`src/rtl/lcd_pkg.sv`:
```
// Constants and helpers shared by the LCD bus writer and responder blocks.
package lcd_pkg;
  localparam int AC_W = 7;

  localparam logic [7:0] CMD_CLEAR = 8'h01;
  localparam logic [7:0] CMD_ENTRY = 8'h06;
  localparam logic [7:0] CMD_DISP  = 8'h0C;
  localparam logic [7:0] CMD_FUNC  = 8'h38;

  localparam logic [AC_W-1:0] LINE2_BASE = 7'h40;
  localparam logic [7:0]      SPACE      = 8'h20;

  typedef enum logic {ST_CLEAR, ST_IDLE} state_t;

  // The address counter hops between the two visible windows rather than
  // walking through the invisible DDRAM gap between them.
  function automatic logic [AC_W-1:0] ac_step(input logic [AC_W-1:0] a,
                                              input logic inc,
                                              input logic [AC_W-1:0] cols);
    if (inc) begin
      if (a == cols - 7'd1) return LINE2_BASE;
      if (a == LINE2_BASE + cols - 7'd1) return 7'h00;
      return a + 7'd1;
    end
    if (a == 7'h00) return LINE2_BASE + cols - 7'd1;
    if (a == LINE2_BASE) return cols - 7'd1;
    return a - 7'd1;
  endfunction
endpackage

```
`src/rtl/lcd_bus_responder_if.sv`:
```
// 8-bit parallel HD44780 bus: the writer drives it, the responder listens.
interface lcd_bus_responder_if;
   logic       lcd_rs;
   logic       lcd_rw;
   logic       lcd_en;
   logic [7:0] lcd_dat;

   modport master (output lcd_rs, lcd_rw, lcd_en, lcd_dat);
   modport slave  (input  lcd_rs, lcd_rw, lcd_en, lcd_dat);
endinterface

```
`src/rtl/lcd_bus_sync.sv`:
```
// Two-flop synchronizers for the asynchronous LCD bus plus enable fall detect.
module lcd_bus_sync (
   input  logic       clk,
   input  logic       reset,
   input  logic       en,
   input  logic       rs,
   input  logic       rw,
   input  logic [7:0] dat,
   output logic       rs_s,
   output logic       rw_s,
   output logic [7:0] dat_s,
   output logic       fall
);
   logic [1:0] en_q, rs_q, rw_q;
   logic [7:0] dat_q0, dat_q1;
   logic       en_prev;

   always_ff @(posedge clk) begin
      if (!reset) begin
         en_q    <= '0;
         rs_q    <= '0;
         rw_q    <= '0;
         dat_q0  <= '0;
         dat_q1  <= '0;
         en_prev <= 1'b0;
      end else begin
         en_q    <= {en_q[0], en};
         rs_q    <= {rs_q[0], rs};
         rw_q    <= {rw_q[0], rw};
         dat_q0  <= dat;
         dat_q1  <= dat_q0;
         en_prev <= en_q[1];
      end
   end

   assign fall  = en_prev & ~en_q[1];
   assign rs_s  = rs_q[1];
   assign rw_s  = rw_q[1];
   assign dat_s = dat_q1;
endmodule

```
`src/rtl/lcd_bus_responder.sv`:
```
// HD44780-style responder: decodes bus writes into a 2-line character buffer
// and display-control state, exposing a read port and an update stream.
module lcd_bus_responder
   import lcd_pkg::*;
#(
   parameter  int COLS = 16,
   localparam int IW   = $clog2(2*COLS)
) (
   input  logic                clk,
   input  logic                reset,
   lcd_bus_responder_if.slave  bus,
   input  logic [IW-1:0]       rd_addr,
   output logic [7:0]          rd_char,
   output logic                upd_valid,
   output logic [IW-1:0]       upd_addr,
   output logic [7:0]          upd_char,
   output logic                busy,
   output logic [AC_W-1:0]     ac,
   output logic                disp_on,
   output logic                cursor_on,
   output logic                blink_on,
   output logic                two_line,
   output logic                err_busy
);
   localparam logic [AC_W-1:0] COLS_AC = AC_W'(COLS);

   state_t        state;
   logic [IW-1:0] clr_idx;
   logic          id;
   logic          rs_s, rw_s, fall;
   logic [7:0]    dat_s;
   logic          vis_lo, vis_hi, vis, data_wr;
   logic [IW-1:0] wr_idx;
   logic [7:0]    mem [2*COLS];

   lcd_bus_sync u_sync (
      .clk   (clk),
      .reset (reset),
      .en    (bus.lcd_en),
      .rs    (bus.lcd_rs),
      .rw    (bus.lcd_rw),
      .dat   (bus.lcd_dat),
      .rs_s  (rs_s),
      .rw_s  (rw_s),
      .dat_s (dat_s),
      .fall  (fall)
   );

   assign vis_lo  = ac < COLS_AC;
   assign vis_hi  = (ac >= LINE2_BASE) && (ac < LINE2_BASE + COLS_AC);
   assign vis     = vis_lo | vis_hi;
   assign wr_idx  = vis_lo ? ac[IW-1:0] : IW'(COLS) + IW'(ac - LINE2_BASE);
   assign data_wr = (state == ST_IDLE) && fall && !rw_s && rs_s && vis;
   assign busy    = (state == ST_CLEAR);

   // Single write port: the clear fill owns it while busy, data writes otherwise.
   always_ff @(posedge clk) begin
      if (reset && state == ST_CLEAR) mem[clr_idx] <= SPACE;
      else if (data_wr)               mem[wr_idx]  <= dat_s;
      rd_char <= mem[rd_addr];
   end

   always_ff @(posedge clk) begin
      if (!reset) begin
         state     <= ST_CLEAR;
         clr_idx   <= '0;
         ac        <= '0;
         id        <= 1'b1;
         disp_on   <= 1'b0;
         cursor_on <= 1'b0;
         blink_on  <= 1'b0;
         two_line  <= 1'b0;
         err_busy  <= 1'b0;
         upd_valid <= 1'b0;
         upd_addr  <= '0;
         upd_char  <= '0;
      end else begin
         upd_valid <= 1'b0;
         case (state)
            ST_CLEAR: begin
               if (fall) err_busy <= 1'b1;
               clr_idx <= clr_idx + 1'b1;
               if (clr_idx == IW'(2*COLS-1)) state <= ST_IDLE;
            end
            ST_IDLE: begin
               if (fall && !rw_s) begin
                  if (rs_s) begin
                     if (vis) begin
                        upd_valid <= 1'b1;
                        upd_addr  <= wr_idx;
                        upd_char  <= dat_s;
                     end
                     ac <= ac_step(ac, id, COLS_AC);
                  end else begin
                     casez (dat_s)
                        8'b1???????: ac <= dat_s[6:0];
                        8'b01??????: ;
                        8'b001?????: two_line <= dat_s[3];
                        8'b0001????: if (!dat_s[3]) ac <= ac_step(ac, dat_s[2], COLS_AC);
                        8'b00001???: {disp_on, cursor_on, blink_on} <= dat_s[2:0];
                        8'b000001??: id <= dat_s[1];
                        8'b0000001?: ac <= '0;
                        8'b00000001: begin
                           ac      <= '0;
                           id      <= 1'b1;
                           clr_idx <= '0;
                           state   <= ST_CLEAR;
                        end
                        default: ;
                     endcase
                  end
               end
            end
            default: state <= ST_CLEAR;
         endcase
      end
   end
endmodule

```
`src/flat_wrapper.sv`:
```
// flat-port wrapper written by rule: the top's interface ports become plain ports
module lcd_bus_responder_flat import lcd_pkg::*;
#(
   parameter  int COLS = 16,
   localparam int IW   = $clog2(2*COLS)
)
  (clk, reset, rd_addr, rd_char, upd_valid, upd_addr, upd_char, busy, ac, disp_on, cursor_on, blink_on, two_line, err_busy, bus_lcd_rs, bus_lcd_rw, bus_lcd_en, bus_lcd_dat);
  lcd_bus_responder_if bus_i ();
  input  logic clk;
  input  logic reset;
  input  logic [IW-1:0] rd_addr;
  output logic [7:0] rd_char;
  output logic upd_valid;
  output logic [IW-1:0] upd_addr;
  output logic [7:0] upd_char;
  output logic busy;
  output logic [AC_W-1:0] ac;
  output logic disp_on;
  output logic cursor_on;
  output logic blink_on;
  output logic two_line;
  output logic err_busy;
  input wire logic [$bits(bus_i.lcd_rs)-1:0] bus_lcd_rs;
  input wire logic [$bits(bus_i.lcd_rw)-1:0] bus_lcd_rw;
  input wire logic [$bits(bus_i.lcd_en)-1:0] bus_lcd_en;
  input wire logic [$bits(bus_i.lcd_dat)-1:0] bus_lcd_dat;
  assign bus_i.lcd_rs = bus_lcd_rs;
  assign bus_i.lcd_rw = bus_lcd_rw;
  assign bus_i.lcd_en = bus_lcd_en;
  assign bus_i.lcd_dat = bus_lcd_dat;
  lcd_bus_responder #(.COLS(COLS)) u_core (.clk(clk), .reset(reset), .bus(bus_i), .rd_addr(rd_addr), .rd_char(rd_char), .upd_valid(upd_valid), .upd_addr(upd_addr), .upd_char(upd_char), .busy(busy), .ac(ac), .disp_on(disp_on), .cursor_on(cursor_on), .blink_on(blink_on), .two_line(two_line), .err_busy(err_busy));
endmodule
```
`config.mk`:
```
export PLATFORM = ihp-sg13g2
export DESIGN_NAME = lcd_bus_responder_flat
export DESIGN_NICKNAME = d
export VERILOG_FILES = /design/src/rtl/lcd_pkg.sv /design/src/rtl/lcd_bus_responder_if.sv /design/src/rtl/lcd_bus_sync.sv /design/src/rtl/lcd_bus_responder.sv /design/src/flat_wrapper.sv
export SDC_FILE = /design/constraint.sdc
export NUM_CORES = 1
export LEC_CHECK = 0
export BUFFER_PORTS_ARGS = -buffer_cell sg13g2_buf_2
export CORE_MARGIN = 20
export CORE_UTILIZATION = 36
export CTS_CLUSTER_DIAMETER = 100
export DETAILED_ROUTE_END_ITERATION = 6
export PLACE_DENSITY = 0.63
export SYNTH_ARGS = -nofsm -noshare
export SYNTH_HDL_FRONTEND = slang
export SYNTH_SLANG_ARGS = --single-unit
```
`constraint.sdc`:
```
create_clock -name clk -period 1.7 [get_ports clk]
set_input_delay 0.085 -clock clk [delete_from_list [all_inputs] [get_ports clk]]
set_output_delay 0.085 -clock clk [all_outputs]
set_load 0.02 [all_outputs]
```
`ihp-sg13g2_excerpts/config.mk`:
```
# From ihp-sg13g2/config.mk (excerpt)
# A value set with ?= is a default, which the design's own settings replace.
export DONT_USE_CELLS += \
sg13g2_lgcp_1 \
sg13g2_sighold \
sg13g2_slgcp_1 \
sg13g2_dfrbp_2
export CORE_MARGIN ?= 17.5
export PLACE_DENSITY ?= 0.65
export MIN_ROUTING_LAYER    ?= Metal2
export MAX_ROUTING_LAYER    ?= Metal5
```
`ihp-sg13g2_excerpts/tech.lef`:
```
# From ihp-sg13g2/lef/sg13g2_tech.lef (excerpt)
LAYER Metal1
  TYPE ROUTING ;
  DIRECTION HORIZONTAL ;
  PITCH 0.42 ;
  WIDTH 0.16 ;
END Metal1
LAYER Metal2
  TYPE ROUTING ;
  DIRECTION VERTICAL ;
  PITCH 0.48 ;
  WIDTH 0.20 ;
END Metal2
LAYER Metal3
  TYPE ROUTING ;
  DIRECTION HORIZONTAL ;
  PITCH 0.42 ;
  WIDTH 0.20 ;
END Metal3
LAYER Metal4
  TYPE ROUTING ;
  DIRECTION VERTICAL ;
  PITCH 0.48 ;
  WIDTH 0.20 ;
END Metal4
LAYER Metal5
  TYPE ROUTING ;
  DIRECTION HORIZONTAL ;
  PITCH 0.42 ;
  WIDTH 0.20 ;
END Metal5
# From ihp-sg13g2/lef/sg13g2_stdcell.lef (excerpt)
SITE CoreSite
  CLASS CORE ;
  SIZE 0.48 BY 3.78 ;
END CoreSite
```
`ihp-sg13g2_excerpts/setRC.tcl`:
```
# From ihp-sg13g2/setRC.tcl (excerpt)
# Resistance in kohm and capacitance in pF, per um of wire. Final timing uses extracted values instead.
set_layer_rc -layer Metal2 -resistance 2.53519E-03 -capacitance 1.69121E-04
set_layer_rc -layer Metal3 -resistance 1.54329E-03 -capacitance 1.82832E-04
set_layer_rc -layer Metal4 -resistance 6.31424E-04 -capacitance 1.66454E-04
set_layer_rc -layer Metal5 -resistance 6.84051E-04 -capacitance 8.57431E-05
set_wire_rc -signal -resistance 2.07259E-03 -capacitance 1.73072E-04
set_wire_rc -clock -resistance 2.48603E-03 -capacitance 1.44812E-04
```
`ihp-sg13g2_excerpts/cells.lib`:
```
/* An excerpt, not the whole library; the values are those that the flow read. It holds, for a
   selection of cell families, the type with the most instances after synthesis of run 1. Some cells
   of the worst setup path after synthesis of run 1 are included. Some of that path's arcs have
   their delay table, with only the index points near the path's slews and loads. Further tables are
   examples, with their first few index points only. Everything else is left out. */
/* ihp-sg13g2/lib/sg13g2_stdcell_typ_1p20V_25C.lib */
library (sg13g2_stdcell_typ_1p20V_25C) {
  delay_model : table_lookup;
  capacitive_load_unit (1,pf);
  leakage_power_unit : "1pW";
  time_unit : "1ns";
  voltage_unit : "1V";
  nom_temperature : 25;
  nom_voltage : 1.2;
  operating_conditions (sg13g2_stdcell_typ_1p20V_25C) {
    process : 1;
    temperature : 25;
    voltage : 1.2;
  }
  lu_table_template (TIMING_DELAY_7x7ds1) {
    variable_1 : input_net_transition;
    variable_2 : total_output_net_capacitance;
  }
  power_lut_template (passive_POWER_7x1ds1) {
    variable_1 : input_transition_time;
  }
  cell (sg13g2_and2_1) {
    area : 9.072;
    cell_leakage_power : 137.61;
    pin (X) {
      direction : "output";
      function : "(A*B)";
    }
    pin (A) {
      direction : "input";
      capacitance : 0.00254256;
      rise_capacitance : 0.00254437;
      fall_capacitance : 0.00254074;
    }
    pin (B) {
      direction : "input";
      capacitance : 0.00253612;
      rise_capacitance : 0.0025895;
      fall_capacitance : 0.00248274;
    }
  }
  cell (sg13g2_and2_2) {
    area : 10.8864;
    pin (X) {
      direction : "output";
      function : "(A*B)";
      timing () {
        related_pin : "B";
        timing_sense : positive_unate;
        timing_type : combinational;
        cell_rise (TIMING_DELAY_7x7ds1) {
          index_1 ("0.0186, 0.0966");
          index_2 ("0.001, 0.0468, 0.078");
          values ( \
            "0.0863817, 0.164218, 0.208246", \
            "0.119986, 0.198528, 0.24261" \
          );
        }
      }
    }
    pin (A) {
      direction : "input";
      capacitance : 0.00253864;
      rise_capacitance : 0.00254264;
      fall_capacitance : 0.00253463;
    }
    pin (B) {
      direction : "input";
      capacitance : 0.00255322;
      rise_capacitance : 0.00261141;
      fall_capacitance : 0.00249503;
    }
  }
  cell (sg13g2_buf_8) {
    area : 23.5872;
    pin (X) {
      direction : "output";
      function : "A";
      timing () {
        related_pin : "A";
        timing_sense : positive_unate;
        timing_type : combinational;
        cell_rise (TIMING_DELAY_7x7ds1) {
          index_1 ("0.0186, 0.0966");
          index_2 ("0.001, 0.1872, 0.312");
          values ( \
            "0.0558704, 0.128711, 0.172578", \
            "0.0936785, 0.167695, 0.211413" \
          );
        }
      }
    }
    pin (A) {
      direction : "input";
      capacitance : 0.00856578;
      rise_capacitance : 0.00870885;
      fall_capacitance : 0.00842272;
    }
  }
  cell (sg13g2_dfrbpq_1) {
    area : 48.9888;
    cell_leakage_power : 510.516;
    pin (Q) {
      direction : "output";
      function : "IQ";
    }
    pin (CLK) {
      direction : "input";
      capacitance : 0.00276968;
      rise_capacitance : 0.00296935;
      fall_capacitance : 0.00253673;
      internal_power () {
        rise_power (passive_POWER_7x1ds1) {
          index_1 ("0.0186, 0.0966");
          values ( \
            "0.0110468, 0.0106605" \
          );
        }
      }
    }
    pin (D) {
      direction : "input";
      capacitance : 0.00141962;
      rise_capacitance : 0.00140953;
      fall_capacitance : 0.00142972;
    }
    pin (RESET_B) {
      direction : "input";
      capacitance : 0.00508666;
      rise_capacitance : 0.00509659;
      fall_capacitance : 0.00507838;
    }
    ff (IQ,IQN) {
      clear : "RESET_B'";
      clocked_on : "CLK";
      next_state : "D";
    }
  }
  cell (sg13g2_mux2_1) {
    area : 18.144;
    cell_leakage_power : 246.339;
    pin (X) {
      direction : "output";
      function : "(!S*A0)+(S*A1)";
    }
    pin (A0) {
      direction : "input";
      capacitance : 0.00278055;
      rise_capacitance : 0.00282301;
      fall_capacitance : 0.00273808;
    }
    pin (A1) {
      direction : "input";
      capacitance : 0.00288461;
      rise_capacitance : 0.0029269;
      fall_capacitance : 0.00284232;
    }
    pin (S) {
      direction : "input";
      capacitance : 0.00505031;
      rise_capacitance : 0.00509659;
      fall_capacitance : 0.00500403;
    }
  }
  cell (sg13g2_nand2_1) {
    area : 7.2576;
    cell_leakage_power : 81.2456;
    pin (Y) {
      direction : "output";
      function : "!(A*B)";
    }
    pin (A) {
      direction : "input";
      capacitance : 0.00288593;
      rise_capacitance : 0.00292764;
      fall_capacitance : 0.00284422;
    }
    pin (B) {
      direction : "input";
      capacitance : 0.00297812;
      rise_capacitance : 0.00309603;
      fall_capacitance : 0.0028602;
    }
  }
  cell (sg13g2_nand2_2) {
    area : 10.8864;
    pin (Y) {
      direction : "output";
      function : "!(A*B)";
      timing () {
        related_pin : "B";
        timing_sense : negative_unate;
        timing_type : combinational;
        cell_fall (TIMING_DELAY_7x7ds1) {
          index_1 ("0.0186, 0.0966");
          index_2 ("0.001, 0.0468, 0.078");
          values ( \
            "0.0335398, 0.133185, 0.199677", \
            "0.0573555, 0.170153, 0.237361" \
          );
        }
      }
    }
    pin (A) {
      direction : "input";
      capacitance : 0.00559162;
      rise_capacitance : 0.00568422;
      fall_capacitance : 0.00549903;
    }
    pin (B) {
      direction : "input";
      capacitance : 0.00571313;
      rise_capacitance : 0.00595231;
      fall_capacitance : 0.00547395;
    }
  }
  cell (sg13g2_nor2_1) {
    area : 7.2576;
    cell_leakage_power : 82.9235;
    pin (Y) {
      direction : "output";
      function : "!(A+B)";
    }
    pin (A) {
      direction : "input";
      capacitance : 0.00304068;
      rise_capacitance : 0.00301218;
      fall_capacitance : 0.00306918;
    }
    pin (B) {
      direction : "input";
      capacitance : 0.00291906;
      rise_capacitance : 0.00299277;
      fall_capacitance : 0.00284534;
    }
  }
  cell (sg13g2_or3_1) {
    area : 12.7008;
    pin (X) {
      direction : "output";
      function : "(A+B+C)";
      timing () {
        related_pin : "B";
        timing_sense : positive_unate;
        timing_type : combinational;
        cell_fall (TIMING_DELAY_7x7ds1) {
          index_1 ("0.0186, 0.0966, 0.174");
          index_2 ("0.001, 0.0234");
          values ( \
            "0.128107, 0.203094", \
            "0.156272, 0.231527", \
            "0.177169, 0.254006" \
          );
        }
      }
    }
    pin (A) {
      direction : "input";
      capacitance : 0.00259423;
      rise_capacitance : 0.00260481;
      fall_capacitance : 0.00258366;
    }
    pin (B) {
      direction : "input";
      capacitance : 0.00252763;
      rise_capacitance : 0.00256438;
      fall_capacitance : 0.00249088;
    }
    pin (C) {
      direction : "input";
      capacitance : 0.00240308;
      rise_capacitance : 0.00249939;
      fall_capacitance : 0.00230678;
    }
  }
}
```
# Word-level counts from Yosys, hierarchy flattened
# Memories as Yosys holds them, arrays and structs flattened. A register that Yosys moved wholly into a read port is not among the register bits.
# Cells that the tools add are included.
# Widths: inputs -> output; s select.
[totals]
register_bits = 56
latchBits = 0
mem_bits_rw = 256
mem_bits_ro = 0
input_bits = 18
out_inout_bits = 35
word_cells = 176
memories = 1
[mem_list]
columns = ["memory", "depth", "width", "read_ports", "rd_ports_with_merged_regs", "write_ports", "line", "text"]
rows = [
  ["u_core.mem", 32, 8, 1, 1, 1, "lcd_bus_responder.sv:34", "logic [7:0] mem [2*COLS];"],
]
[classes]
n_addsub = 5
mul = 0
div = 0
n_lt_le_gt_ge = 3
eq_ne = 14
n_shift = 0
n_mux = 109
bitwise = 5
reduce_logical = 21
[ops]
columns = ["op", "count"]
rows = [
  ["$mux 7", 20],
  ["$mux 1", 79],
  ["$mux 5", 5],
  ["$reduce_and 4->1", 6],
  ["$pmux 7 s3", 1],
  ["$eq 7x7->1 const B", 2],
  ["$pmux 5 s2", 1],
  ["$eq 8x1->1 const B", 1],
  ["$mux 8", 1],
  ["$reduce_or 8->1", 1],
  ["$add 7x1->7 const B", 1],
  ["$eq 7x1->1 const B", 1],
  ["$eq 7x4->1 const B", 1],
  ["$ge 7x7->1 const B", 1],
  ["$logic_and 1x1->1", 7],
  ["$logic_not 7->1", 1],
  ["$lt 7x5->1 const B", 1],
  ["$lt 7x7->1 const B", 1],
  ["$sub 7x1->7 const B", 1],
  ["$eq 6x1->1 const B", 1],
  ["$ne 2x2->1 const B", 3],
  ["$add 5x1->5 const B", 1],
  ["$add 5x5->5 const A", 1],
  ["$eq 5x1->1 const B", 1],
  ["15 further kinds", 18],
]

# Depth between registers and ports, before layout
# Gate-level depths: netlist of run 1.
[logic_depth]
depth_word = 28
ltp_mapped = 10
ltp_nobuf = 6

# Modules after synthesis
# Synthesis of run 1 repeated with hierarchy kept, for this count alone.
[hier_totals]
cells_unflattened = 1121
area_unflattened_um2 = 27857.5
[by_module_without_submodules]
columns = ["module", "n_inst", "cells_per_inst", "area_each_um2", "seq_area_each_um2"]
rows = [
  ["lcd_bus_responder", 1, 1071, 26458.6, 14549.7],
  ["lcd_bus_sync", 1, 50, 1398.9, 1126.7],
]

# Worst setup path after synthesis of run 1
# No wires, ideal clock.
[synth_timing]
path_type = "reg2reg"
from = "register u_core.ac[4]"
to = "memory u_core.mem[17][0]"
setup_time_ps = 122
arrival_ps = 1225
required_time_ps = 1578
setup_slack_ps = 353
stages_incl_launch_ff = 10
n_path_buf = 3
period_less_slack_ps = 1347
cell_sequence = "dfrbpq_1 > buf_8 > nor2_2 > and2_2 > buf_8 > nand2_2 > or3_1 > a21oi_2 > buf_8 > mux2_1"
[synth_between]
elab_chain_cells = 9
word_cells_on_any_way = 16
classes_between = "add/sub: 2; order compare: 3; mux: 7; bitwise: 1; reduce/logical: 3"
[synth_rtl]
columns = ["item", "line", "text"]
rows = [
  ["from (decl)", "lcd_bus_responder.sv:18", "output logic [AC_W-1:0] ac,"],
  ["from (signal assigned)", "lcd_bus_responder.sv:93", "ac <= ac_step(ac, id, COLS_AC);"],
  ["$ge 7x7->1 / $lt 7x7->1 (equally long branches)", "lcd_bus_responder.sv:50", "assign vis_hi = (ac >= LINE2_BASE) && (ac < LINE2_BASE + COLS_AC);"],
  ["$logic_and 1x1->1", "lcd_bus_responder.sv:50", ""],
  ["$or 1x1->1", "lcd_bus_responder.sv:51", "assign vis = vis_lo | vis_hi;"],
  ["$logic_and 1x1->1", "lcd_bus_responder.sv:53", "assign data_wr = (state == ST_IDLE) && fall && !rw_s && rs_s && vis;"],
  ["$mux 1", "lcd_bus_responder.sv:59", "else if (data_wr) mem[wr_idx] <= dat_s;"],
  ["$mux 1", "lcd_bus_responder.sv:58", "if (reset && state == ST_CLEAR) mem[clr_idx] <= SPACE;"],
  ["$mux 1 (not written as such)", "lcd_bus_responder.sv:59", ""],
  ["$reduce_or 8->1 (no line)", "--", ""],
  ["$mux 8 (no line) (tied with other cells)", "--", ""],
  ["to (decl)", "lcd_bus_responder.sv:34", ""],
]
# Several ways; a longest one is shown, not always the timed one.

# Worst setup path after layout of run 1
[layout_timing]
from = "register u_core.ac[4]"
to = "memory u_core.mem[8][7]"
# The elaborated chain is that of the path after synthesis.

# Cells and area after synthesis of run 1, for the excerpt's cell types
[synth_cells_by_type]
columns = ["lib_cell", "count", "total_area_um2"]
rows = [
  ["dfrbpq_1", 320, 15676.4],
  ["mux2_1", 268, 4862.6],
  ["nand2_1", 51, 370.1],
  ["nor2_1", 42, 304.8],
  ["and2_1", 38, 344.7],
  ["buf_8", 29, 684.0],
  ["nand2_2", 10, 108.9],
  ["or3_1", 3, 38.1],
  ["and2_2", 1, 10.9],
  ["other types (30)", 358, 5850.9],
  ["all cells", 1120, 28251.5],
]

# Slew, load and delay along the worst setup path after synthesis of run 1
# No wires, ideal clock.
[synth_path_start]
path_type = "reg2reg"
launch_clock_arrival_ns = 0.0000
[synth_path_arcs]
columns = ["lib_cell", "arc", "edge_in_out", "input_transition_ns", "fanout", "output_load_pF", "arc_delay_ns"]
rows = [
  ["dfrbpq_1", "CLK->Q", "rise->fall", 0.0000, 2, 0.0284, 0.2112],
  ["buf_8", "A->X", "fall->fall", 0.0936, 6, 0.0204, 0.1057],
  ["nor2_2", "A->Y", "fall->rise", 0.0258, 4, 0.0141, 0.0809],
  ["and2_2", "B->X", "rise->rise", 0.0885, 1, 0.0087, 0.1297],
  ["buf_8", "A->X", "rise->rise", 0.0379, 7, 0.0246, 0.0745],
  ["nand2_2", "B->Y", "rise->fall", 0.0266, 7, 0.0310, 0.1020],
  ["or3_1", "B->X", "fall->fall", 0.1162, 2, 0.0117, 0.1978],
  ["a21oi_2", "A1->Y", "fall->rise", 0.0608, 1, 0.0087, 0.0796],
  ["buf_8", "A->X", "rise->rise", 0.0689, 8, 0.0408, 0.0960],
  ["mux2_1", "S->X", "rise->fall", 0.0356, 1, 0.0014, 0.1472],
]
[synth_capture]
arrival_ns = 1.2246
required_time_ns = 1.5781
setup_slack_ns = 0.3534

==> metrics.cfg, run 1 <==
[power_and_ir_drop]
p_per_area_nw_per_um2 = 521.9
p_leak_nw = 2963
clkPwrFrac = 0.370
switching_power_w = 0.002528
p_int_w = 0.01479
p_total_w = 0.01733
sw_frac_of_total = 0.1459
power_frac_comb = 0.034
irDropWorstVdd_uv = 6162
seqPwrFrac = 0.595

[cells_and_area]
final_cell_mix = dfrbpq_1, tiehi, mux2_1
area_growth_pct = 17.51
antennaDiodeCount = 0
fin_cells = 1571
layout-drive-gt1-share = 0.1248
nets = 1591
stdcell_area_um2 = 33200

[outcome]
outcome = completed

[global_routing]
antenna_found_initial = 0
grt_start_max_net_pins = 9
grt_pass1_wl_mm = 75.18
grt_pass1_vias = 10290
gr-total-overflow = 0
track_usage = 0.06344

[setup_path]
end_kind = register
worst_ep_required_time_ns = 1.85
start_kind = register
cp_cell_sequence = nor2_2 > and2_2 > nand2_2 > buf_1 > a21o_1 > nand2_1 > mux2_1
critPathMaxFanout = 8
r2r_cells = 7
worstSetupPathType = register to register
cp_slowest_stage_delay_ns = 0.23
critPathArrivalTime_ns = 1.77
critPathSlowestCell = dfrbpq_1

[floorplanning]
core_area_um2 = 77220
ios = 53
fp-row-count = 73
die_y_um = 320.1
num_tap_cells = 0
dieArea_um2 = 102500
start_util = 0.3659
die_x_um = 320.1

[timing]
slew-limit-headroom = 0.7299
fmax_ghz = 0.6153
period_share = 0.9560
hold_violations = 0
slew_violations = 0
rsz0062_at_grt = true
setup_tns_ns = 0
setup_viol = 0
fin_skew_ns = 0.006201
period_minus_slack_ns = 1.625
drv_fanout = 0
tightest_slew_ns = 0.6774

[placement]
io_buffers = 52
place_hpwl_mm = 37.97
place_inst = 1507
dpl_cell_area_um2 = 30730
place_congestion = 0.4946

[hold_path]
whs_path_depth = 2
hold_class = input pin to register

[drt]
post_drt_wl_per_cell_um = 31.68
wirelength_mm = 49.78
drc = 0
wl_metal2_mm = 24.68
drtPass1Iterations = 4
metal4_length_um = 868
top_layer = Metal4
vias_per_cell = 5.883
vias = 9242
wl_metal3_mm = 24.23
drt_iter0_markers = 429
postRouteAntennaNets = 0

[clock_network]
htreeDepth = 3
clockRootBuffer = buf_16
clock_path_buffers = 3
clk_latency_ns = 0.27
cts.sink_count = 320
cts_tree = done
cts.clk_slew.worst_paths_ns = 0.02
numCtsBuffers = 49

[synthesis]
yosysTopAreaCell = dfrbpq_1
synth.distinct_cells = 39
synth_area_um2 = 28250
synth.area.top_cells = dfrbpq_1, mux2_1, mux4_1, buf_8, buf_4
synth_area_per_cell_um2 = 25.23
synth_top_cell_area_share = 0.5549
synth_seq_cells = 320
syn_inst = 1120
yosysSeqAreaShare = 0.5549
yosys_warnings = 1

[flow_run]
maxCapViolCount = 0

final cells by class:
type	count	area, um^2
Inverter	15	88.91
Clock buffer	49	2223
Tie cell	320	2322
Timing Repair Buffer	202	1996
Multi-Input combinational cell	665	10890
Fill cell	4437	44020
Sequential cell	320	15680
Yosys cell counts, drive strengths merged:
| library cell | count |
|---|---|
| tiehi | 1 |
| nand3 | 9 |
| or3 | 3 |
| nor2 | 47 |
| mux4 | 78 |
| or2 | 5 |
| nor3 | 19 |
| a22oi | 14 |
| nor2b | 6 |
| xnor2 | 4 |
| nand2 | 61 |
| nor4 | 3 |
| and3 | 6 |
| dfrbpq | 320 |
| nand4 | 12 |
| a221oi | 6 |
| buf | 119 |
| and2 | 39 |
| mux2 | 268 |
| nand3b | 4 |
| o21ai | 23 |
| and4 | 2 |
| a21oi | 39 |
| a21o | 3 |
| nand2b | 13 |
| xor2 | 1 |
| inv | 15 |
power groups by stage:
stage | clock, W | combinational, W | sequential, W
after floorplan | 0 | 0.000482 | 0.0104
after global placement | 0 | 0.000566 | 0.0104
after detailed placement | 0 | 0.000570 | 0.0104
after CTS | 0.00649 | 0.000586 | 0.0103
after global routing | 0.00674 | 0.000642 | 0.0103
final | 0.00642 | 0.000595 | 0.0103
path summary, 6_finish.rpt:
path,start,end,slack (ns)
max,u_core.ac[4]$_SDFFE_PN0P_,u_core.mem[8][7]$_DFFE_PP_,0.07
min,rd_addr[1],u_core.rd_char[4]$_DFF_P_,0.09
max reg2reg,u_core.ac[4]$_SDFFE_PN0P_,u_core.mem[8][7]$_DFFE_PP_,0.07
min reg2reg,u_core.u_sync.dat_q0[2]$_SDFF_PN0_,u_core.u_sync.dat_s[2]$_SDFF_PN0_,0.26
cells by family (layout without fill, tap and decap cells):
family	Yosys count	count (layout)	share of synthesized area
muxes	346	346	0.2773
AOI/OAI and AO/OA	85	85	0.03068
DFF	320	320	0.5549
buffers and inverters	134	266	0.05953
other	1	320	0.0002569
xor gates and xnor gates	5	5	0.002569
and+or+nand+nor	229	229	0.07476
worst max-delay path, delay by kind of cell, from the launching register on:
kind	cells	cell delay [ns]
mux	1	0.22
compound gates	1	0.17
flops	1	0.23
buf+inv	1	0.19
simple gates	4	0.68
registers in the layout, summed over array words and instances (netlist names), 5 cells and up:
register and cells:
u_core.clr_idx 5, u_core.mem 256, u_core.upd_char 8, u_core.upd_addr 5, u_core.ac 7, u_core.u_sync.dat_q0 8
u_core.rd_char 8, u_core.u_sync.dat_s 8
layer usage:
| layer | track usage | vias to the layer above |
|---|---|---|
| Metal1 | - | 4946 |
| Metal2 | 0.1444 | 4167 |
| Metal3 | 0.1122 | 129 |
| Metal4 | 0.00004166 | 0 |
| Metal5 | 0 | - |
through the flow:
stage / utilization / hold WS [ns] / setup slack (ns)
after global placement: 0.3979 / 0.2396 / 0.1049
final: 0.4299 / 0.09355 / 0.07486
after floorplan: - / 0.1763 / 0.3534
after global routing: 0.4299 / 0.06810 / -0.03027
after detailed placement: 0.3979 / 0.2404 / 0.07790
after CTS: 0.4291 / 0.05662 / 0.07056
what timing repair did:
item | CTS | global route
hold endpoints to repair | 11 | 0
hold buffers | 11 | 0
setup buffers | 0 | 4
endpoints found under the setup margin | 0 | 52
resized for setup | 0 | 3
No activity file was read; power rests on OpenSTA's default activity.
==> inputs of run 2 (changes only) <==
--- a/config.mk
+++ b/config.mk
@@ -6,7 +6,6 @@
 export NUM_CORES = 1
 export LEC_CHECK = 0
 export BUFFER_PORTS_ARGS = -buffer_cell sg13g2_buf_2
-export CORE_MARGIN = 20
 export CORE_UTILIZATION = 36
 export CTS_CLUSTER_DIAMETER = 100
 export DETAILED_ROUTE_END_ITERATION = 6
==> constraint.sdc (replaced) <==
create_clock -name clk -period 1.7 [get_ports clk]
set_input_delay 0.085 -clock clk [delete_from_list [all_inputs] [get_ports clk]]
set_output_delay 0.085 -clock clk [all_outputs]
set_load 0.005 [all_outputs]
==> run 2 against run 1 <==
  * Setup slack improved by 0.052 ns
  * Sequential share of layout area decreased by 0.54 points
  * Final cell count increased by 0.89%
  * Core utilization increased by 0.50 points
  * Global-route usage increased by 0.071 points
  * Combinational power decreased by 1%
  * Cell area increased by 1.2%
  * Count of clock-buffer cells in the layout increased by 9
  * Clock skew increased by 0.0017 ns
  * Critical path type unchanged
  * Critical endpoint is now u_core.mem[0][0]$_DFFE_PP_
==> metrics.cfg, run 2 (synthesized netlist as in run 1, its figures left out) <==
[setup_path]
end_kind = register  ; unchanged
start_kind = register  ; unchanged
critPathArrivalTime_ns = 1.72  ; was 1.77 ns
cp_slowest_stage_delay_ns = 0.23  ; about the same
worst_ep_required_time_ns = 1.85  ; about the same
path_buf_inv = 2  ; was 1
worstSetupPathType = register to register  ; unchanged
ff2ff_setup_slack_ns = 0.13  ; was 0.07 ns
critical_path.top_delay_family = simple AND/OR/NAND/NOR gates  ; unchanged
worstReg2RegStart = u_core.ac[4]$_SDFFE_PN0P_  ; unchanged
r2r_end = u_core.mem[0][0]$_DFFE_PP_  ; was u_core.mem[8][7]$_DFFE_PP_
critPathSlowestCell = dfrbpq_1  ; unchanged
critPathMaxFanout = 8  ; unchanged
cp_cell_sequence = nor2_2 > and2_2 > nand2_2 > buf_1 > a21oi_1 > nand2_1 > buf_2 > mux2_1  ; was nor2_2 > and2_2 > nand2_2 > buf_1 > a21o_1 > nand2_1 > mux2_1
r2r_cells = 8  ; was 7

[global_routing]
track_usage = 0.06416  ; was 0.06344
grt_pass1_wl_mm = 73.48  ; was 75.18 mm
grt_pass1_vias = 10110  ; was 10,290
grt_start_max_net_pins = 9  ; unchanged
antenna_found_initial = 0  ; unchanged
gr-total-overflow = 0  ; unchanged

[timing]
period_share = 0.9255  ; was 0.9560
setup_tns_ns = 0  ; unchanged
drv_fanout = 0  ; unchanged
slew-limit-headroom = 0.8842  ; was 0.7299
fin_skew_ns = 0.007929  ; was 0.006201 ns
setup_ws_ns = 0.1267  ; was 0.07486 ns
period_minus_slack_ns = 1.573  ; was 1.625 ns
hold_violations = 0  ; unchanged
fmax_ghz = 0.6356  ; was 0.6153 GHz
hold_ws_ns = 0.09626  ; was 0.09355 ns
setup_viol = 0  ; unchanged
tightest_slew_ns = 0.2904  ; was 0.6774 ns
slew_violations = 0  ; unchanged
rsz0062_at_grt = false  ; was true

[power_and_ir_drop]
p_per_area_nw_per_um2 = 539.9  ; was 521.9 nW/um^2
p_leak_nw = 2955  ; was 2963 nW
irDropWorstVdd_uv = 7814  ; was 6162 uV

[cells_and_area]
final_common_cell = tiehi
area_growth_pct = 18.88  ; was 17.51%
antennaDiodeCount = 0  ; unchanged
multi_input_area_um2 = 10900  ; was 10,890 um^2
fillers = 4383  ; was 4,437
layout-drive-gt1-share = 0.1363  ; was 0.1248
seqCellArea_um2 = 15680  ; about the same
largest_register_ffs = 256  ; unchanged
final_cell_mix = tiehi, dfrbpq_1, mux2_1  ; was dfrbpq_1, tiehi, mux2_1
nets = 1594  ; was 1,591
largest-register = u_core.mem  ; unchanged

[clock_network]
cts.clk_slew.worst_paths_ns = 0.02  ; about the same
clockRootBuffer = buf_16  ; unchanged
numCtsBuffers = 50  ; was 49
cts_tree = done  ; unchanged
clk_latency_ns = 0.27  ; about the same
cts.sink_count = 320  ; unchanged
clock_path_buffers = 3  ; unchanged
htreeDepth = 3  ; unchanged

[floorplanning]
ios = 53  ; unchanged
core_area_um2 = 77220  ; unchanged
start_util = 0.3659  ; unchanged
fp-row-count = 73  ; unchanged
dieArea_um2 = 99310  ; was 102,500 um^2
die_x_um = 315.1  ; was 320.1 um
num_tap_cells = 0  ; unchanged
die_y_um = 315.1  ; was 320.1 um

[placement]
place_ws_ns = 0.02922  ; was 0.07790 ns
place_hpwl_mm = 37.31  ; was 37.97 mm
io_buffers = 52  ; unchanged
place_congestion = 0.4809  ; was 0.4946

[drt]
vias = 9198  ; was 9,242
wirelength_mm = 48.65  ; was 49.78 mm
wl_metal3_mm = 23.38  ; was 24.23 mm
post_drt_wl_per_cell_um = 30.69  ; was 31.68 um
metal4_length_um = 481  ; was 868 um
top_layer = Metal4  ; unchanged
drtPass1Iterations = 4  ; unchanged
postRouteAntennaNets = 0  ; unchanged
vias_per_cell = 5.803  ; was 5.883
wl_metal2_mm = 24.79  ; was 24.68 mm
drt_iter0_markers = 375  ; was 429
drc = 0  ; unchanged

[hold_path]
hold_class = input pin to register  ; unchanged
whs_path_depth = 3  ; was 2
min_to = u_core.rd_char[6]$_DFF_P_  ; was u_core.rd_char[4]$_DFF_P_
hold_start = rd_addr[4]  ; was rd_addr[1]

[flow_run]
maxCapViolCount = 0  ; unchanged

[outcome]
outcome = completed  ; unchanged

## run 2: area by class of cell
class                      instances  area share
clock buffer                      58     0.07768
clock inverter                     3   0.0005942
inverter                          15    0.002647
multi-input combinational        665      0.3245
sequential                       320      0.4668
tie                              320     0.06915
timing repair buffer             204     0.05867
## run 2: timing repair
item / in CTS / in global routing
endpoints found under the setup margin: 0 / 72
setup buffers: 0 / 0
endpoints found under the hold margin: 11 / 0
hold buffers: 11 / 0
resized for setup: 0 / 7
## run 2: power by group
group          total, W  switching (W)  internal [W]
logic          0.000587       0.000268      0.000320
registers        0.0103      0.0000319        0.0103
clock network   0.00723        0.00231       0.00492
## run 2: routing by layer
metal	up-vias	GRT usage
Metal2	4144	0.1463
Metal5	-	0
Metal4	0	0
Metal1	4971	-
Metal3	83	0.1128
## run 2: metrics by stage
step	utilization	cells	cell area (um^2)	power, W
after global routing	0.4349	1585	33590	0.01855
after CTS	0.4347	1585	33570	0.01820
after detailed placement	0.3983	1513	30760	0.01096
after global placement	0.3983	1513	30760	0.01095
after floorplan	-	1439	30570	0.01086
final	0.4349	1585	33590	0.01813
## run 2: tightest hold or removal path, delay by kind of cell
family                 cells  cell delay (ns)
and+or+nand+nor            2             0.14
buffers and inverters      1             0.10
## run 2: how the worst max path moves through the flow
stage,from,end,slack [ns],depth (start not counted)
after floorplan,u_core.ac[4]$_SDFFE_PN0P_,u_core.mem[17][0]$_DFFE_PP_,0.41,9
after global placement,u_core.state$_SDFF_PN0_,u_core.mem[10][7]$_DFFE_PP_,0.07,6
after detailed placement,u_core.state$_SDFF_PN0_,u_core.mem[10][0]$_DFFE_PP_,0.03,6
after CTS,u_core.state$_SDFF_PN0_,u_core.mem[10][0]$_DFFE_PP_,0.03,6
after global routing,u_core.ac[4]$_SDFFE_PN0P_,u_core.mem[20][6]$_DFFE_PP_,0.04,8
final,u_core.ac[4]$_SDFFE_PN0P_,u_core.mem[0][0]$_DFFE_PP_,0.13,8
==> inputs of run 3 (changes only) <==
--- a/config.mk
+++ b/config.mk
@@ -6,10 +6,12 @@
 export NUM_CORES = 1
 export LEC_CHECK = 0
 export BUFFER_PORTS_ARGS = -buffer_cell sg13g2_buf_2
+export CELL_PAD_IN_SITES_DETAIL_PLACEMENT = 2
+export CELL_PAD_IN_SITES_GLOBAL_PLACEMENT = 2
 export CORE_UTILIZATION = 36
 export CTS_CLUSTER_DIAMETER = 100
 export DETAILED_ROUTE_END_ITERATION = 6
-export PLACE_DENSITY = 0.63
+export PLACE_DENSITY = 0.76
 export SYNTH_ARGS = -nofsm -noshare
 export SYNTH_HDL_FRONTEND = slang
 export SYNTH_SLANG_ARGS = --single-unit
==> run 3 against run 2 <==
  * Fmax shrank 1.2%
  * Hold slack lost 0.057 ns
  * Total power grew 0.45%
  * First-iteration DRC count shrank 18%
  * Combinational power grew 4.4%
  * Largest power group unchanged
  * Final cell count grew 0.44%
  * Clock power grew 0.8%
  * Sequential share of layout area shrank 0.20 points
  * Cell area grew 0.43%
  * Count of clock-buffer cells in the layout shrank 1
  * Critical endpoint is now u_core.mem[28][2]$_DFFE_PP_
  * Critical path depth grew 1
==> metrics.cfg, run 3 (synthesized netlist as in run 1, its figures left out) <==
[global_routing]
track_usage = 0.07553  ; was 0.06416
grt_start_max_net_pins = 9  ; unchanged
grt_pass1_wl_mm = 85.38  ; was 73.48 mm
gr-total-overflow = 0  ; unchanged
grt_pass1_vias = 10840  ; was 10,110
antenna_found_initial = 0  ; unchanged

[placement]
io_buffers = 52  ; unchanged
place_congestion = 0.4742  ; was 0.4809
place_inst = 1513  ; unchanged
place_ws_ns = 0.04283  ; was 0.02922 ns
place_hpwl_mm = 42.90  ; was 37.31 mm

[outcome]
outcome = completed  ; unchanged

[timing]
period_share = 0.9371  ; was 0.9255
setup_viol = 0  ; unchanged
fin_skew_ns = 0.006477  ; was 0.007929 ns
period_minus_slack_ns = 1.593  ; was 1.573 ns
slew_violations = 0  ; unchanged
drv_fanout = 0  ; unchanged
hold_violations = 0  ; unchanged
tightest_slew_ns = 0.3424  ; was 0.2904 ns
hold_ws_ns = 0.03911  ; was 0.09626 ns
setup_ws_ns = 0.1069  ; was 0.1267 ns
fmax_ghz = 0.6277  ; was 0.6356 GHz
slew-limit-headroom = 0.8635  ; was 0.8842

[cells_and_area]
area_growth_pct = 19.39  ; was 18.88%
nets = 1601  ; was 1,594
utilization = 0.4368  ; was 0.4349
largest_register_ffs = 256  ; unchanged
fin_cells = 1592  ; was 1,585
fillers = 4610  ; was 4,383
layout-drive-gt1-share = 0.1394  ; was 0.1363
antennaDiodeCount = 0  ; unchanged
final_cell_mix = dfrbpq_1, tiehi, mux2_1  ; was tiehi, dfrbpq_1, mux2_1
largest-register = u_core.mem  ; unchanged

[clock_network]
numCtsBuffers = 50  ; unchanged
cts.sink_count = 320  ; unchanged
cts.clk_slew.worst_paths_ns = 0.02  ; about the same
clock_path_buffers = 3  ; unchanged
clk_latency_ns = 0.28  ; was 0.27 ns
cts_tree = done  ; unchanged
htreeDepth = 3  ; unchanged
clockRootBuffer = buf_16  ; unchanged

[floorplanning]
core_area_um2 = 77220  ; unchanged
die_y_um = 315.1  ; unchanged
ios = 53  ; unchanged
start_util = 0.3659  ; unchanged
die_x_um = 315.1  ; unchanged
dieArea_um2 = 99310  ; unchanged
num_tap_cells = 0  ; unchanged
fp-row-count = 73  ; unchanged

[drt]
vias = 9461  ; was 9,198
drtPass1Iterations = 4  ; unchanged
post_drt_wl_per_cell_um = 35.61  ; was 30.69 um
drt_iter0_markers = 307  ; was 375
wirelength_mm = 56.70  ; was 48.65 mm
vias_per_cell = 5.943  ; was 5.803
drc = 0  ; unchanged
postRouteAntennaNets = 0  ; unchanged
wl_metal3_mm = 24.64  ; was 23.38 mm
metal4_length_um = 198  ; was 481 um
wl_metal2_mm = 31.85  ; was 24.79 mm

[power_and_ir_drop]
p_leak_nw = 2921  ; was 2955 nW
seqPwrFrac = 0.566  ; was 0.569
switching_power_w = 0.002723  ; was 0.002610 W
p_per_area_nw_per_um2 = 540.0  ; was 539.9 nW/um^2
clkPwrFrac = 0.400  ; was 0.399
irDropWorstVdd_uv = 7644  ; was 7814 uV
sw_frac_of_total = 0.1495  ; was 0.1439
power_frac_comb = 0.034  ; was 0.032
p_int_w = 0.01549  ; was 0.01552 W

[setup_path]
critPathArrivalTime_ns = 1.75  ; was 1.72 ns
end_kind = register  ; unchanged
worstSetupPathType = register to register  ; unchanged
critPathMaxFanout = 8  ; unchanged
start_kind = register  ; unchanged
worst_ep_required_time_ns = 1.86  ; was 1.85 ns

[flow_run]
maxCapViolCount = 0  ; unchanged

[hold_path]
hold_class = input pin to register  ; unchanged

[run 3: path summary, 6_finish.rpt]
| path | startpoint | endpoint | slack, ns | cells past startpoint |
|---|---|---|---|---|
| min reg2reg | u_core.u_sync.dat_q0[2]$_SDFF_PN0_ | u_core.u_sync.dat_s[2]$_SDFF_PN0_ | 0.26 | 1 |
| min | reset | u_core.ac[1]$_SDFFE_PN0P_ | 0.04 | 3 |
| max | u_core.state$_SDFF_PN0_ | u_core.mem[28][2]$_DFFE_PP_ | 0.11 | 9 |
| max reg2reg | u_core.state$_SDFF_PN0_ | u_core.mem[28][2]$_DFFE_PP_ | 0.11 | 9 |
[run 3: what timing repair did]
action | CTS | global route
endpoints found under the hold margin | 11 | 0
gates resized for setup | 0 | 7
setup endpoints to repair | 0 | 95
hold buffers | 11 | 0
setup buffers | 0 | 7
[run 3: layout make-up]
type	count	area, um^2	area share
multi-input combinational	665	10900	0.3231
clock buffer	57	2586	0.07665
inverter	15	88.91	0.002636
timing repair buffer	211	2128	0.06310
sequential	320	15680	0.4648
clock inverter	4	29.03	0.0008607
tie	320	2322	0.06885
[run 3: critical path, stage by stage (launching register included)]
cell,delay [ns]
dfrbpq_1,0.28
inv_4,0.06
nor3_2,0.13
buf_1,0.17
buf_1,0.17
nand4_1,0.12
nand2_1,0.13
nand2_1,0.09
buf_2,0.16
mux2_1,0.16
[run 3: metrics by stage]
step / power, W / TNS, ns / area (um^2)
after CTS: 0.01826 / 0 / 33620
after global routing: 0.01862 / -0.06988 / 33730
after detailed placement: 0.01097 / 0 / 30830
after global placement: 0.01097 / 0 / 30830
after floorplan: 0.01086 / 0 / 30570
final: 0.01821 / 0 / 33730
[run 3: layer usage]
layer / up-vias / global-route usage / share of wire
Metal3: 54 / 0.1203 / 0.43
Metal1: 4981 / - / -
Metal5: - / 0 / 0
Metal2: 4426 / 0.1879 / 0.56
Metal4: 0 / 0 / 0.0035
[run 3: power by group through the flow]
stage / combinational [W] / sequential (W) / clock (W)
global route: 0.000661 / 0.0103 / 0.00764
CTS: 0.000597 / 0.0103 / 0.00735
finish: 0.000613 / 0.0103 / 0.00729
global placement: 0.000575 / 0.0104 / 0
detailed placement: 0.000580 / 0.0104 / 0
floorplan: 0.000482 / 0.0104 / 0
